Note: the PDK is modified. The flow below ran on ASAP7 with modified .lib files, in which the cells' delays, pin capacitances and power were randomly rescaled. The results are therefore not those of the original ASAP7. The other PDK files (.lef, .gds, wire RC) are unchanged.

--- src/rtl/acc_ctrl_pkg.sv ---
// Shared encodings for the accumulator control unit.
// Optional JN support is enabled by defining ACC_CTRL_JN_EN.
package acc_ctrl_pkg;

    localparam int AW = 12;
    localparam int DW = 16;

    localparam logic [3:0] OP_NOP = 4'h0;
    localparam logic [3:0] OP_LDA = 4'h1;
    localparam logic [3:0] OP_ADD = 4'h2;
    localparam logic [3:0] OP_SUB = 4'h3;
    localparam logic [3:0] OP_AND = 4'h4;
    localparam logic [3:0] OP_STA = 4'h5;
    localparam logic [3:0] OP_JMP = 4'h6;
    localparam logic [3:0] OP_JZ  = 4'h7;
    localparam logic [3:0] OP_JN  = 4'h8;
    localparam logic [3:0] OP_HLT = 4'hF;

    typedef enum logic [2:0] {
        ST_IDLE,
        ST_FETCH,
        ST_DECODE,
        ST_OPERAND,
        ST_EXEC,
        ST_STORE,
        ST_HALT
    } state_e;

    typedef enum logic [2:0] {
        ALU_PASS_B = 3'd0,
        ALU_ADD    = 3'd1,
        ALU_SUB    = 3'd2,
        ALU_AND    = 3'd3
    } alu_op_e;

    typedef enum logic [1:0] {
        BR_ALWAYS,
        BR_ZERO,
        BR_NEG
    } br_cond_e;

    typedef struct packed {
        logic     mem_op;
        logic     store;
        logic     branch;
        br_cond_e br_cond;
        logic     halt;
        logic     illegal;
    } op_class_t;

endpackage

--- src/rtl/acc_ctrl_decode.sv ---
// Combinational opcode classifier and ALU function select.
// Opcode 8 (JN) decodes as a branch only when ACC_CTRL_JN_EN is defined.
module acc_ctrl_decode
    import acc_ctrl_pkg::*;
(
    input  logic [3:0] opcode_i,
    output op_class_t  cls_o,
    output alu_op_e    alu_op_o
);

    // Classify opcode; anything unrecognised is illegal and runs as a NOP
    always_comb begin
        cls_o    = '0;
        alu_op_o = ALU_PASS_B;
        case (opcode_i)
            OP_NOP: begin
            end
            OP_LDA: cls_o.mem_op = 1'b1;
            OP_ADD: begin
                cls_o.mem_op = 1'b1;
                alu_op_o     = ALU_ADD;
            end
            OP_SUB: begin
                cls_o.mem_op = 1'b1;
                alu_op_o     = ALU_SUB;
            end
            OP_AND: begin
                cls_o.mem_op = 1'b1;
                alu_op_o     = ALU_AND;
            end
            OP_STA: cls_o.store = 1'b1;
            OP_JMP: begin
                cls_o.branch  = 1'b1;
                cls_o.br_cond = BR_ALWAYS;
            end
            OP_JZ: begin
                cls_o.branch  = 1'b1;
                cls_o.br_cond = BR_ZERO;
            end
`ifdef ACC_CTRL_JN_EN
            OP_JN: begin
                cls_o.branch  = 1'b1;
                cls_o.br_cond = BR_NEG;
            end
`endif
            OP_HLT: cls_o.halt = 1'b1;
            default: cls_o.illegal = 1'b1;
        endcase
    end

endmodule

--- src/rtl/acc_control_unit.sv ---
// Multi-cycle control FSM for a 16-bit accumulator machine.
// Build with ACC_CTRL_JN_EN defined to enable the JN branch.
module acc_control_unit
    import acc_ctrl_pkg::*;
(
    input  logic          clk,
    input  logic          rst,
    input  logic          start,
    input  logic [DW-1:0] mem_rdata,
    input  logic          mem_ready,
    input  logic          acc_zero,
    input  logic          acc_neg,
    output logic [AW-1:0] mem_addr,
    output logic          mem_rd,
    output logic          mem_wr,
    output logic [DW-1:0] operand,
    output logic [2:0]    alu_op,
    output logic          load_acc,
    output logic [AW-1:0] pc,
    output logic          halted,
    output logic          illegal
);

    state_e        state_q, state_d;
    logic [AW-1:0] pc_q, pc_d;
    logic [DW-1:0] ir_q, ir_d;
    logic [DW-1:0] operand_q, operand_d;
    alu_op_e       alu_op_q, alu_op_d;

    op_class_t     cls;
    alu_op_e       dec_alu;
    logic [AW-1:0] ir_addr;
    logic          br_taken;

    assign ir_addr  = ir_q[AW-1:0];
    assign pc       = pc_q;
    assign operand  = operand_q;
    assign alu_op   = alu_op_q;

    acc_ctrl_decode u_decode (
        .opcode_i (ir_q[DW-1:DW-4]),
        .cls_o    (cls),
        .alu_op_o (dec_alu)
    );

    // Resolve branch condition against the accumulator flags
    always_comb begin
        br_taken = 1'b0;
        case (cls.br_cond)
            BR_ALWAYS: br_taken = 1'b1;
            BR_ZERO:   br_taken = acc_zero;
            BR_NEG:    br_taken = acc_neg;
            default:   br_taken = 1'b0;
        endcase
    end

    // Next-state, datapath captures and memory/strobe outputs
    always_comb begin
        state_d   = state_q;
        pc_d      = pc_q;
        ir_d      = ir_q;
        operand_d = operand_q;
        alu_op_d  = alu_op_q;
        mem_addr  = pc_q;
        mem_rd    = 1'b0;
        mem_wr    = 1'b0;
        load_acc  = 1'b0;
        halted    = 1'b0;
        illegal   = 1'b0;
        case (state_q)
            ST_IDLE: begin
                if (start) state_d = ST_FETCH;
            end
            ST_FETCH: begin
                mem_rd = 1'b1;
                if (mem_ready) begin
                    ir_d    = mem_rdata;
                    pc_d    = pc_q + 1'b1;
                    state_d = ST_DECODE;
                end
            end
            ST_DECODE: begin
                state_d = ST_FETCH;
                if (cls.mem_op) begin
                    alu_op_d = dec_alu;
                    state_d  = ST_OPERAND;
                end else if (cls.store) begin
                    state_d = ST_STORE;
                end else if (cls.branch) begin
                    if (br_taken) pc_d = ir_addr;
                end else if (cls.halt) begin
                    state_d = ST_HALT;
                end else begin
                    illegal = cls.illegal;
                end
            end
            ST_OPERAND: begin
                mem_rd   = 1'b1;
                mem_addr = ir_addr;
                if (mem_ready) begin
                    operand_d = mem_rdata;
                    state_d   = ST_EXEC;
                end
            end
            ST_EXEC: begin
                load_acc = 1'b1;
                state_d  = ST_FETCH;
            end
            ST_STORE: begin
                mem_wr   = 1'b1;
                mem_addr = ir_addr;
                if (mem_ready) state_d = ST_FETCH;
            end
            ST_HALT: begin
                halted = 1'b1;
            end
            default: state_d = ST_IDLE;
        endcase
    end

    // State and datapath registers; reset abandons any pending access
    always_ff @(posedge clk or posedge rst) begin
        if (rst) begin
            state_q   <= ST_IDLE;
            pc_q      <= '0;
            ir_q      <= '0;
            operand_q <= '0;
            alu_op_q  <= ALU_PASS_B;
        end else begin
            state_q   <= state_d;
            pc_q      <= pc_d;
            ir_q      <= ir_d;
            operand_q <= operand_d;
            alu_op_q  <= alu_op_d;
        end
    end

endmodule

--- config.mk ---
export PLATFORM = asap7
export DESIGN_NAME = acc_control_unit
export DESIGN_NICKNAME = d
export VERILOG_FILES = /design/src/rtl/acc_ctrl_pkg.sv /design/src/rtl/acc_ctrl_decode.sv /design/src/rtl/acc_control_unit.sv
export SDC_FILE = /design/constraint.sdc
export NUM_CORES = 1
export LEC_CHECK = 0
export BC_NLDM_LIB_FILES = /design/modified/asap7sc7p5t_AO_RVT_FF_nldm_211120.lib /design/modified/asap7sc7p5t_INVBUF_RVT_FF_nldm_220122.lib /design/modified/asap7sc7p5t_OA_RVT_FF_nldm_211120.lib /design/modified/asap7sc7p5t_SIMPLE_RVT_FF_nldm_211120.lib /design/modified/asap7sc7p5t_SEQ_RVT_FF_nldm_220123.lib
export BUFFER_PORTS_ARGS = -buffer_cell BUFx2_ASAP7_75t_R
export CAP_MARGIN = 5
export CORE_UTILIZATION = 25
export CORNER = BC
export DETAILED_ROUTE_END_ITERATION = 8
export GPL_TIMING_DRIVEN = 0
export PLACE_DENSITY = 0.49
export SLEW_MARGIN = 0
export SYNTH_ARGS = -nofsm -noshare
export SYNTH_HDL_FRONTEND = slang
export SYNTH_SLANG_ARGS = --single-unit
export TNS_END_PERCENT = 100
--- constraint.sdc ---
# times in ps, capacitances in fF
create_clock -name clk -period 550 [get_ports clk]
set_input_delay 137.5 -clock clk [delete_from_list [all_inputs] [get_ports clk]]
set_output_delay 137.5 -clock clk [all_outputs]
set_load 0.5 [all_outputs]
--- asap7_excerpts/config.mk ---
# From asap7/config.mk (excerpt)
# The design's config.mk overrides what is set with ?=.
export DONT_USE_CELLS          = *x1p*_ASAP7* *xp*_ASAP7*
export DONT_USE_CELLS          += SDF* ICG*
export MIN_ROUTING_LAYER       ?= M2
export MIN_CLK_ROUTING_LAYER   ?= M4
export MAX_ROUTING_LAYER       ?= M7
--- asap7_excerpts/tech.lef ---
# From asap7/lef/asap7_tech_1x_201209.lef (excerpt)
LAYER M1
  TYPE ROUTING ;
  DIRECTION VERTICAL ;
  PITCH 0.036 ;
  WIDTH 0.018 ;
END M1
LAYER M2
  TYPE ROUTING ;
  DIRECTION HORIZONTAL ;
  WIDTH 0.018 ;
  PITCH 0.045 0.036 ;
END M2
LAYER M3
  TYPE ROUTING ;
  DIRECTION VERTICAL ;
  PITCH 0.036 ;
  WIDTH 0.018 ;
END M3
LAYER M4
  TYPE ROUTING ;
  DIRECTION HORIZONTAL ;
  PITCH 0.048 ;
  WIDTH 0.024 ;
END M4
LAYER M5
  TYPE ROUTING ;
  DIRECTION VERTICAL ;
  PITCH 0.048 ;
  WIDTH 0.024 ;
END M5
LAYER M6
  TYPE ROUTING ;
  DIRECTION HORIZONTAL ;
  PITCH 0.064 ;
  WIDTH 0.032 ;
END M6
LAYER M7
  TYPE ROUTING ;
  DIRECTION VERTICAL ;
  PITCH 0.064 ;
  WIDTH 0.032 ;
  TYPE ROUTING ;
  DIRECTION VERTICAL ;
END M7
# From asap7/lef/asap7sc7p5t_28_R_1x_220121a.lef (excerpt)
SITE asap7sc7p5t
  CLASS CORE ;
  SIZE 0.054 BY 0.270 ;
END asap7sc7p5t
--- asap7_excerpts/setRC.tcl ---
# From asap7/setRC.tcl (excerpt)
# kohm/um and fF/um, for estimates until the routed wires are extracted.
set_layer_rc -layer M2 -resistance 4.62311E-02 -capacitance 1.84542E-01
set_layer_rc -layer M3 -resistance 3.63251E-02 -capacitance 1.53955E-01
set_layer_rc -layer M4 -resistance 2.03083E-02 -capacitance 1.89434E-01
set_layer_rc -layer M5 -resistance 1.93005E-02 -capacitance 1.71593E-01
set_layer_rc -layer M6 -resistance 1.18619E-02 -capacitance 1.76146E-01
set_layer_rc -layer M7 -resistance 1.25311E-02 -capacitance 1.47030E-01
set_wire_rc -signal -resistance 3.23151E-02 -capacitance 1.73323E-01
set_wire_rc -clock -resistance 5.13971E-02 -capacitance 1.44549E-01
--- asap7_excerpts/modified/cells.lib ---
/* modified .lib (not the original values) */
/* Excerpt of the modified library that the flow read. Cells: for some kinds of gate, the type with
   the most instances after synthesis. It also covers part of the worst setup path after layout.
   Some of that path's arcs have their delay table, with only the index points near the path's slews
   and loads. Where several tables fit an arc's edges, the slowest sets its delay; tables that set
   no delay on this path are left out. The other tables are samples, cut to their first index
   points. Units and nominal conditions, the same in each file, are given once. Everything else is
   left out. */
/* /design/modified/asap7sc7p5t_AO_RVT_FF_nldm_211120.lib (modified) */
library (asap7sc7p5t_AO_RVT_FF_nldm_211120) {
  delay_model : table_lookup;
  capacitive_load_unit (1,ff);
  leakage_power_unit : "1pW";
  time_unit : "1ps";
  voltage_unit : "1V";
  nom_voltage : 0.77;
  lu_table_template (delay_template_7x7_x1) {
    variable_1 : input_net_transition;
    variable_2 : total_output_net_capacitance;
  }
  cell (AO21x1_ASAP7_75t_R) {
    area : 0.08748;
    leakage_power () {
      value : 45.9285;
    }
    pin (Y) {
      direction : output;
      function : "(A1 * A2) + (B)";
      timing () {
        related_pin : "A1";
        timing_sense : positive_unate;
        timing_type : combinational;
        cell_rise (delay_template_7x7_x1) {
          index_1 ("5, 10");
          index_2 ("0.72, 1.44, 2.88");
          values ( \
            "18.7044, 22.1549, 28.3354", \
            "20.0362, 23.4924, 29.6646" \
          );
        }
      }
    }
    pin (A1) {
      direction : input;
      capacitance : 0.651008;
    }
    pin (A2) {
      direction : input;
      capacitance : 0.665882;
    }
    pin (B) {
      direction : input;
      capacitance : 0.666186;
    }
  }
}
/* /design/modified/asap7sc7p5t_INVBUF_RVT_FF_nldm_220122.lib (modified) */
library (asap7sc7p5t_INVBUF_RVT_FF_nldm_211120) {
  lu_table_template (delay_template_7x7_x1) {
    variable_1 : input_net_transition;
    variable_2 : total_output_net_capacitance;
  }
  cell (BUFx2_ASAP7_75t_R) {
    area : 0.0729;
    leakage_power () {
      value : 46.0987;
    }
    pin (Y) {
      direction : output;
      function : "A";
      timing () {
        related_pin : "A";
        timing_sense : positive_unate;
        timing_type : combinational;
        cell_fall (delay_template_7x7_x1) {
          index_1 ("5, 10");
          index_2 ("1.44, 2.88, 5.76");
          values ( \
            "16.6099, 19.3508, 24.082", \
            "18.6409, 21.3839, 26.0788" \
          );
        }
      }
    }
    pin (A) {
      direction : input;
      capacitance : 0.617435;
    }
  }
  cell (INVx1_ASAP7_75t_R) {
    area : 0.04374;
    leakage_power () {
      value : 13.3726;
    }
    pin (Y) {
      direction : output;
      function : "!A";
    }
    pin (A) {
      direction : input;
      capacitance : 0.533298;
    }
  }
  cell (INVx2_ASAP7_75t_R) {
    area : 0.05832;
    pin (Y) {
      direction : output;
      function : "!A";
      timing () {
        related_pin : "A";
        timing_sense : negative_unate;
        timing_type : combinational;
        cell_fall (delay_template_7x7_x1) {
          index_1 ("20, 40, 80, 160");
          index_2 ("1.44, 2.88, 5.76, 11.52");
          values ( \
            "7.37923, 10.3379, 14.8586, 22.0608", \
            "9.26071, 13.2592, 19.2952, 28.3337", \
            "11.4421, 16.7467, 24.769, 37.1239", \
            "13.7453, 20.7715, 31.5082, 47.8007" \
          );
        }
      }
    }
    pin (A) {
      direction : input;
      capacitance : 1.02995;
    }
  }
}
/* /design/modified/asap7sc7p5t_OA_RVT_FF_nldm_211120.lib (modified) */
library (asap7sc7p5t_OA_RVT_FF_nldm_211120) {
  lu_table_template (delay_template_7x7_x1) {
    variable_1 : input_net_transition;
    variable_2 : total_output_net_capacitance;
  }
  power_lut_template (power_template_7x7_x1) {
    variable_1 : input_transition_time;
    variable_2 : total_output_net_capacitance;
  }
  cell (OA21x2_ASAP7_75t_R) {
    area : 0.10206;
    leakage_power () {
      value : 94.7144;
    }
    pin (Y) {
      direction : output;
      function : "(A1 * B) + (A2 * B)";
      timing () {
        related_pin : "B";
        timing_sense : positive_unate;
        timing_type : combinational;
        when : "(A1 * A2)";
        cell_fall (delay_template_7x7_x1) {
          index_1 ("10, 20");
          index_2 ("1.44, 2.88");
          values ( \
            "20.072, 22.9945", \
            "24.4136, 27.3891" \
          );
        }
      }
      internal_power () {
        related_pin : "B";
        when : "(!A1 * A2)";
        rise_power (power_template_7x7_x1) {
          index_1 ("5, 10, 20");
          index_2 ("1.44, 2.88, 5.76");
          values ( \
            "0.17688, 0.185066, 0.194187", \
            "0.172074, 0.179716, 0.189322", \
            "0.168199, 0.173668, 0.177037" \
          );
        }
      }
    }
    pin (A1) {
      direction : input;
      capacitance : 0.587439;
    }
    pin (A2) {
      direction : input;
      capacitance : 0.616065;
    }
    pin (B) {
      direction : input;
      capacitance : 0.604505;
    }
  }
}
/* /design/modified/asap7sc7p5t_SIMPLE_RVT_FF_nldm_211120.lib (modified) */
library (asap7sc7p5t_SIMPLE_RVT_FF_nldm_250407) {
  lu_table_template (delay_template_7x7) {
    variable_1 : input_net_transition;
    variable_2 : total_output_net_capacitance;
  }
  power_lut_template (power_template_7x7) {
    variable_1 : input_transition_time;
    variable_2 : total_output_net_capacitance;
  }
  cell (AND3x1_ASAP7_75t_R) {
    area : 0.08748;
    cell_leakage_power : 25.7929;
    leakage_power () {
      value : 25.7929;
    }
    pin (Y) {
      direction : output;
      function : "(A * B * C)";
      timing () {
        related_pin : "A";
        timing_sense : positive_unate;
        timing_type : combinational;
        cell_rise (delay_template_7x7) {
          index_1 ("5, 10, 20");
          index_2 ("0.72, 1.44");
          values ( \
            "23.2499, 27.0286", \
            "25.1034, 28.8611", \
            "28.7776, 32.555" \
          );
        }
      }
    }
    pin (A) {
      direction : input;
      capacitance : 0.601056;
    }
    pin (B) {
      direction : input;
      capacitance : 0.563451;
    }
    pin (C) {
      direction : input;
      capacitance : 0.593784;
    }
  }
  cell (NAND2x1_ASAP7_75t_R) {
    area : 0.08748;
    cell_leakage_power : 41.623;
    leakage_power () {
      value : 41.623;
    }
    pin (Y) {
      direction : output;
      function : "(!A) + (!B)";
      timing () {
        related_pin : "A";
        timing_sense : negative_unate;
        timing_type : combinational;
        cell_rise (delay_template_7x7) {
          index_1 ("10, 20, 40");
          index_2 ("0.72, 1.44, 2.88");
          values ( \
            "12.8698, 15.6292, 20.9977", \
            "16.8432, 20.1265, 25.7067", \
            "22.5947, 26.8145, 34.0852" \
          );
        }
      }
      internal_power () {
        related_pin : "B";
        rise_power (power_template_7x7) {
          index_1 ("5, 10, 20");
          index_2 ("0.72, 1.44, 2.88");
          values ( \
            "0.284891, 0.311478, 0.335805", \
            "0.259838, 0.282905, 0.309735", \
            "0.25098, 0.26478, 0.283293" \
          );
        }
      }
    }
    pin (A) {
      direction : input;
      capacitance : 0.971082;
    }
    pin (B) {
      direction : input;
      capacitance : 0.972495;
    }
  }
  cell (NOR2x1_ASAP7_75t_R) {
    area : 0.08748;
    cell_leakage_power : 23.8539;
    leakage_power () {
      value : 23.8539;
    }
    pin (Y) {
      direction : output;
      function : "(!A * !B)";
      timing () {
        related_pin : "A";
        timing_sense : negative_unate;
        timing_type : combinational;
        cell_rise (delay_template_7x7) {
          index_1 ("5, 10, 20");
          index_2 ("0.72, 1.44, 2.88");
          values ( \
            "9.74749, 12.4614, 17.7693", \
            "11.4984, 14.2988, 19.6333", \
            "13.754, 17.093, 23.0205" \
          );
        }
      }
    }
    pin (A) {
      direction : input;
      capacitance : 0.99139;
    }
    pin (B) {
      direction : input;
      capacitance : 1.00481;
    }
  }
  cell (OR3x1_ASAP7_75t_R) {
    area : 0.08748;
    cell_leakage_power : 53.1489;
    leakage_power () {
      value : 53.1489;
    }
    pin (Y) {
      direction : output;
      function : "(A) + (B) + (C)";
      timing () {
        related_pin : "C";
        timing_sense : positive_unate;
        timing_type : combinational;
        cell_fall (delay_template_7x7) {
          index_1 ("20, 40");
          index_2 ("2.88, 5.76");
          values ( \
            "40.8096, 51.1596", \
            "44.6713, 55.1677" \
          );
        }
      }
    }
    pin (A) {
      direction : input;
      capacitance : 0.594862;
    }
    pin (B) {
      direction : input;
      capacitance : 0.558;
    }
    pin (C) {
      direction : input;
      capacitance : 0.588104;
    }
  }
  cell (TIEHIx1_ASAP7_75t_R) {
    area : 0.04374;
    cell_leakage_power : 0.328641;
    leakage_power () {
      value : 0.328641;
    }
    pin (H) {
      direction : output;
      function : "1";
    }
  }
  cell (XNOR2x2_ASAP7_75t_R) {
    area : 0.16038;
    cell_leakage_power : 92.619;
    leakage_power () {
      value : 92.619;
    }
    pin (Y) {
      direction : output;
      function : "(A * B) + (!A * !B)";
      timing () {
        related_pin : "A";
        timing_sense : non_unate;
        timing_type : combinational;
        cell_rise (delay_template_7x7) {
          index_1 ("5, 10");
          index_2 ("1.44, 2.88, 5.76");
          values ( \
            "30.2735, 33.5839, 39.5273", \
            "31.9604, 35.2787, 41.2161" \
          );
        }
      }
    }
    pin (A) {
      direction : input;
      capacitance : 1.30951;
    }
    pin (B) {
      direction : input;
      capacitance : 1.22735;
    }
  }
}
/* /design/modified/asap7sc7p5t_SEQ_RVT_FF_nldm_220123.lib (modified) */
library (asap7sc7p5t_SEQ_RVT_FF_nldm_220123) {
  lu_table_template (delay_template_7x7) {
    variable_1 : input_net_transition;
    variable_2 : total_output_net_capacitance;
  }
  power_lut_template (passive_power_template_7x1) {
    variable_1 : input_transition_time;
  }
  cell (DFFASRHQNx1_ASAP7_75t_R) {
    area : 0.37908;
    leakage_power () {
      value : 78.1751;
    }
    pin (QN) {
      direction : output;
      function : "IQN";
      timing () {
        related_pin : "CLK";
        timing_sense : non_unate;
        timing_type : rising_edge;
        cell_rise (delay_template_7x7) {
          index_1 ("10, 20, 40, 80");
          index_2 ("5.76, 11.52");
          values ( \
            "55.7841, 71.7891", \
            "58.4135, 74.4125", \
            "62.2233, 78.2158", \
            "67.2097, 83.2108" \
          );
        }
      }
    }
    pin (CLK) {
      direction : input;
      capacitance : 0.4629;
      internal_power () {
        when : "(!D * !RESETN * !SETN * !QN)";
        rise_power (passive_power_template_7x1) {
          index_1 ("5, 10, 20");
          values ( \
            "0.34119, 0.336253, 0.331471" \
          );
        }
      }
    }
    pin (D) {
      direction : input;
      capacitance : 0.573555;
    }
    pin (RESETN) {
      direction : input;
      capacitance : 0.738676;
    }
    pin (SETN) {
      direction : input;
      capacitance : 1.0713;
    }
    ff (IQN,IQNN) {
      clear : "!SETN";
      clocked_on : "CLK";
      next_state : "!D";
      preset : "!RESETN";
    }
  }
}
# results with the modified .lib
## Use of the excerpt's cells after synthesis

Instances and area:

| library cell | count | area (um2) |
|---|---|---|
| OA21x2 | 56 | 5.715 |
| DFFASRHQNx1 | 49 | 18.575 |
| NAND2x1 | 43 | 3.762 |
| INVx1 | 42 | 1.837 |
| AO21x1 | 15 | 1.312 |
| BUFx2 | 14 | 1.021 |
| OR3x1 | 12 | 1.050 |
| NOR2x1 | 8 | 0.700 |
| AND3x1 | 6 | 0.525 |
| XNOR2x2 | 1 | 0.160 |
| INVx2 | 1 | 0.058 |
| TIEHIx1 | 1 | 0.044 |
| other types (20) | 56 | 6.313 |
| total | 304 | 41.072 |

## Slew, load and delay along the final worst setup path

With extracted wires. A load is pins plus wire; the timer also models wire resistance, so a delay can differ from the table's value at that load.

- Kind: reg2out
- Clock arrival at the launching flip-flop: 56.1 ps

Arcs:

| library cell | pins | edges | input wire delay (ps) | input transition (ps) | load (fF) | arc delay (ps) | output arrival (ps) |
|---|---|---|---|---|---|---|---|
| DFFASRHQNx1 | CLK to QN | rise to rise | 0.0 | 26.5 | 6.53 | 61.3 | 117.4 |
| INVx2 | A to Y | rise to fall | 1.0 | 48.1 | 4.11 | 16.6 | 135.0 |
| OR3x1 | C to Y | fall to fall | 0.1 | 22.3 | 4.25 | 45.9 | 181.0 |
| NAND2x1 | A to Y | fall to rise | 0.6 | 37.7 | 2.37 | 30.6 | 212.2 |
| BUFx2 | A to Y | rise to rise | 0.1 | 34.7 | 10.95 | 40.3 | 252.5 |
| NAND2x1 | B to Y | rise to fall | 2.9 | 47.5 | 0.76 | 13.0 | 268.3 |
| OA21x2 | B to Y | fall to fall | 0.1 | 18.1 | 0.68 | 22.0 | 290.4 |
| BUFx2 | A to Y | fall to fall | 0.1 | 9.7 | 0.70 | 17.1 | 307.5 |

- Arrival time: 307.6 ps
- Data required time: 412.5 ps
- Slack: 104.9 ps

# results with the modified .lib
==> summary.txt <==
Route
  – Routed wire length: 999 um
  – Iter 0 DRT Violations: 59
  – M3 WL: 460 um
  – M4 routed WL: 76 um
  – DRT Pass-1 Iters: 3
  – WL per Instance: 1.91 um
  – DR DRC count: 0
  – Routed Antenna Nets: 0
  – Routed vias: 3115
  – M2 WL: 409 um
  – Via-to-Cell Ratio: 5.96

Logic synthesis
  – Most frequent cell after synthesis: OA21x2
  – Top cell type's share of synthesized area: 45.2%
  – Yosys cell types: 32
  – Asr flop ratio synth: 100%
  – Warnings from Yosys: 1
  – Mapped Area: 41.1 sq um
  – Area leader, netlist: DFFASRHQNx1
  – #FFs+latches synth: 49
  – Mapped Cells: 304
  – Sequential area share after synthesis: 45.2%
  – Synth top area cells: DFFASRHQNx1 45%, OA21x2 14%, NAND2x1 9.2%
  – Synthesized area per cell: 0.135 sq um
  – Top cells by count, synth: 56 x OA21x2, 49 x DFFASRHQNx1, 43 x NAND2x1
  – Primary FF master, synth: DFFASRHQNx1

CTS
  – Num CTS Buffers: 5
  – Cts hold-fix bufs: 0
  – Clock transition at path regs: 27 ps
  – CTS Root Cell: BUFx4
  – Clock Tree Buf Depth: 2
  – TritonCTS clock tree: built
  – Insertion delay to the later sink of the worst-skew pair: 57 ps
  – Clock tree sinks: 49
  – CTS H-tree depth: 2
  – Setup bufs post-CTS: 0
  – Post-CTS Resized: 0

Setup path
  – Crit path launch: state_q[2]
  – Startpoint types: register
  – Crit path kind: register to primary output
  – Setup crit end kind: primary output
  – R2R depth: 7
  – Critical path fanouts, max: 10
  – RR Startpoint: state_q[2]
  – R2R Setup Slk: 275 ps
  – Req. time, crit path: 413 ps
  – RR Endpoint: operand[6]
  – CP arrival: 308 ps

Timing
  – Fin. max-slew vios: 0
  – Final period utilization: 80.9%
  – Final setup fails: 0
  – Endpoints failing hold: 0
  – RSZ-0062 raised after global routing: false
  – Worst slew pin tran: 109 ps
  – Relative slew slack: 65.9%
  – Maximum clock rate: 2.25 GHz
  – Final Critical Period: 445 ps
  – Post-route setup TNS: 0 ps
  – Clock skew: 3.20 ps

Global route
  – Largest net degree at the start of global routing: 22
  – Number of global-route vias before repair: 3064
  – Grt ovf: 0
  – First-pass GRT wire length: 1540 um
  – Total track usage: 5.73%

Pwr
  – PD cells: 14900 nW/um^2
  – Max VDD drop: 0.00218 V
  – Final Power: 0.780 mW
  – Leakage Power: 15.1 nW

Finish
  – Share of cells above drive strength 1: 40.6%
  – Number of inserted diodes: 0
  – Final Util: 32.4%
  – Area Overhead vs Synth: 27.8%
  – Fill cell count: 832
  – # nets final: 450

Die
  – Core area: 162 sq um
  – Full die area: 220 sq um
  – I/O Pins: 70
  – DIE WIDTH: 14.8 um
  – Die height: 14.8 um
  – Row cnt: 47
  – Initial Util: 25.4%

Worst hold path
  – Hold Path End: pc[6]
  – Worst hold path stage count: 1
  – Class of the worst hold path: register to register
  – Hold wc startpoint: pc[6]

Placement
  – DP HPWL: 766 um
  – Input/output buffers: 67
  – GPL Wtd Cong: 0.517

Outcome
  – Status: finished clean

Job
  – MaxCap Viol Count: 0
==> state kept, by name, summed over array words and instances, names as in the netlist <==
signal and cells:
state_q 3, pc 12, alu_op 2, ir_q 16, operand 16
==> power breakdown <==
group / internal, mW / leakage, nW / switching (mW)
combinational: 0.216 / 12.4 / 0.207
clock: 0.0240 / 0.314 / 0.0486
sequential: 0.230 / 2.43 / 0.0546
==> metal layers <==
metal | track usage (%) | up-vias | share of wire [%]
M7 | 0 | - | 0
M6 | 0 | 0 | 0
M5 | 2.37 | 0 | 5.2
M4 | 1.91 | 42 | 7.6
M3 | 10.9 | 150 | 46
M2 | 13.0 | 1727 | 41
M1 | - | 1196 | -
==> layout by cell type, fill, tap and decap left out, types with 2 or more instances in the layout <==
| cell type | instances |
|---|---|
| OAI22x1 | 2 |
| OAI21x1 | 8 |
| AND2x2 | 4 |
| AO22x1 | 4 |
| BUFx6f | 3 |
| INVx1 | 42 |
| AND3x1 | 6 |
| OR2x2 | 4 |
| OA211x2 | 3 |
| OR3x1 | 12 |
| OA21x2 | 56 |
| BUFx4 | 5 |
| AO32x1 | 2 |
| AOI21x1 | 4 |
| OR5x1 | 2 |
| AO22x2 | 2 |
| AOI22x1 | 2 |
| BUFx2 | 81 |
| BUFx3 | 6 |
| OR4x1 | 5 |
| DFFASRHQNx1 | 49 |
| NOR2x1 | 8 |
| AO21x1 | 15 |
| TIEHIx1 | 49 |
| NAND2x1 | 43 |
==> area by class of cell <==
cell class                 instances  area [sq um]  area share, %
clock inverter                     3         0.758           1.44
sequential                        49          18.6           35.4
multi-input combinational        188          18.7           35.6
tap                               94          2.74           5.22
timing repair buffer              69          5.29           10.1
buffer                            22          1.84           3.50
inverter                          43          1.90           3.61
tie                               50          2.19           4.17
clock buffer                       5         0.510          0.972
==> worst max path at each step <==
| stage | to | slack (ps) |
|---|---|---|
| after detailed placement | mem_addr[6] | 166 |
| after CTS | mem_addr[6] | 100 |
| final | mem_addr[4] | 105 |
| after floorplan | mem_addr[1] | 208 |
| after global routing | mem_addr[2] | 87 |
| after global placement | mem_addr[1] | 168 |
==> critical path, cell delays in order, from the launching register on <==
cell,delay (ps)
DFFASRHQNx1,61
INVx2,17
OR3x1,46
NAND2x1,31
BUFx2,40
NAND2x1,13
OA21x2,22
BUFx2,17
==> cells by family (layout without fill, tap and decap cells) <==
kind of cell / count (synthesis) / after routing / synth area share [%]
compound gates: 99 / 99 / 25.6
simple gates: 87 / 87 / 19.1
buf+inv: 65 / 142 / 9.09
xor+xnor: 2 / 2 / 0.781
flops: 49 / 49 / 45.2
other cells: 2 / 50 / 0.213
==> stage by stage <==
stage / setup WS, ps / area, sq um / instances / hold WS [ps]
global placement: 168 / 50.8 / 513 / 44.6
CTS: 100 / 52.5 / 523 / 44.2
global route: 86.6 / 52.5 / 523 / 46.2
finish: 105 / 52.5 / 523 / 44.2
detailed placement: 166 / 51.2 / 515 / 44.3
floorplan: 208 / 43.2 / 352 / 42.0
No activity file was read; power rests on OpenSTA's default activity.
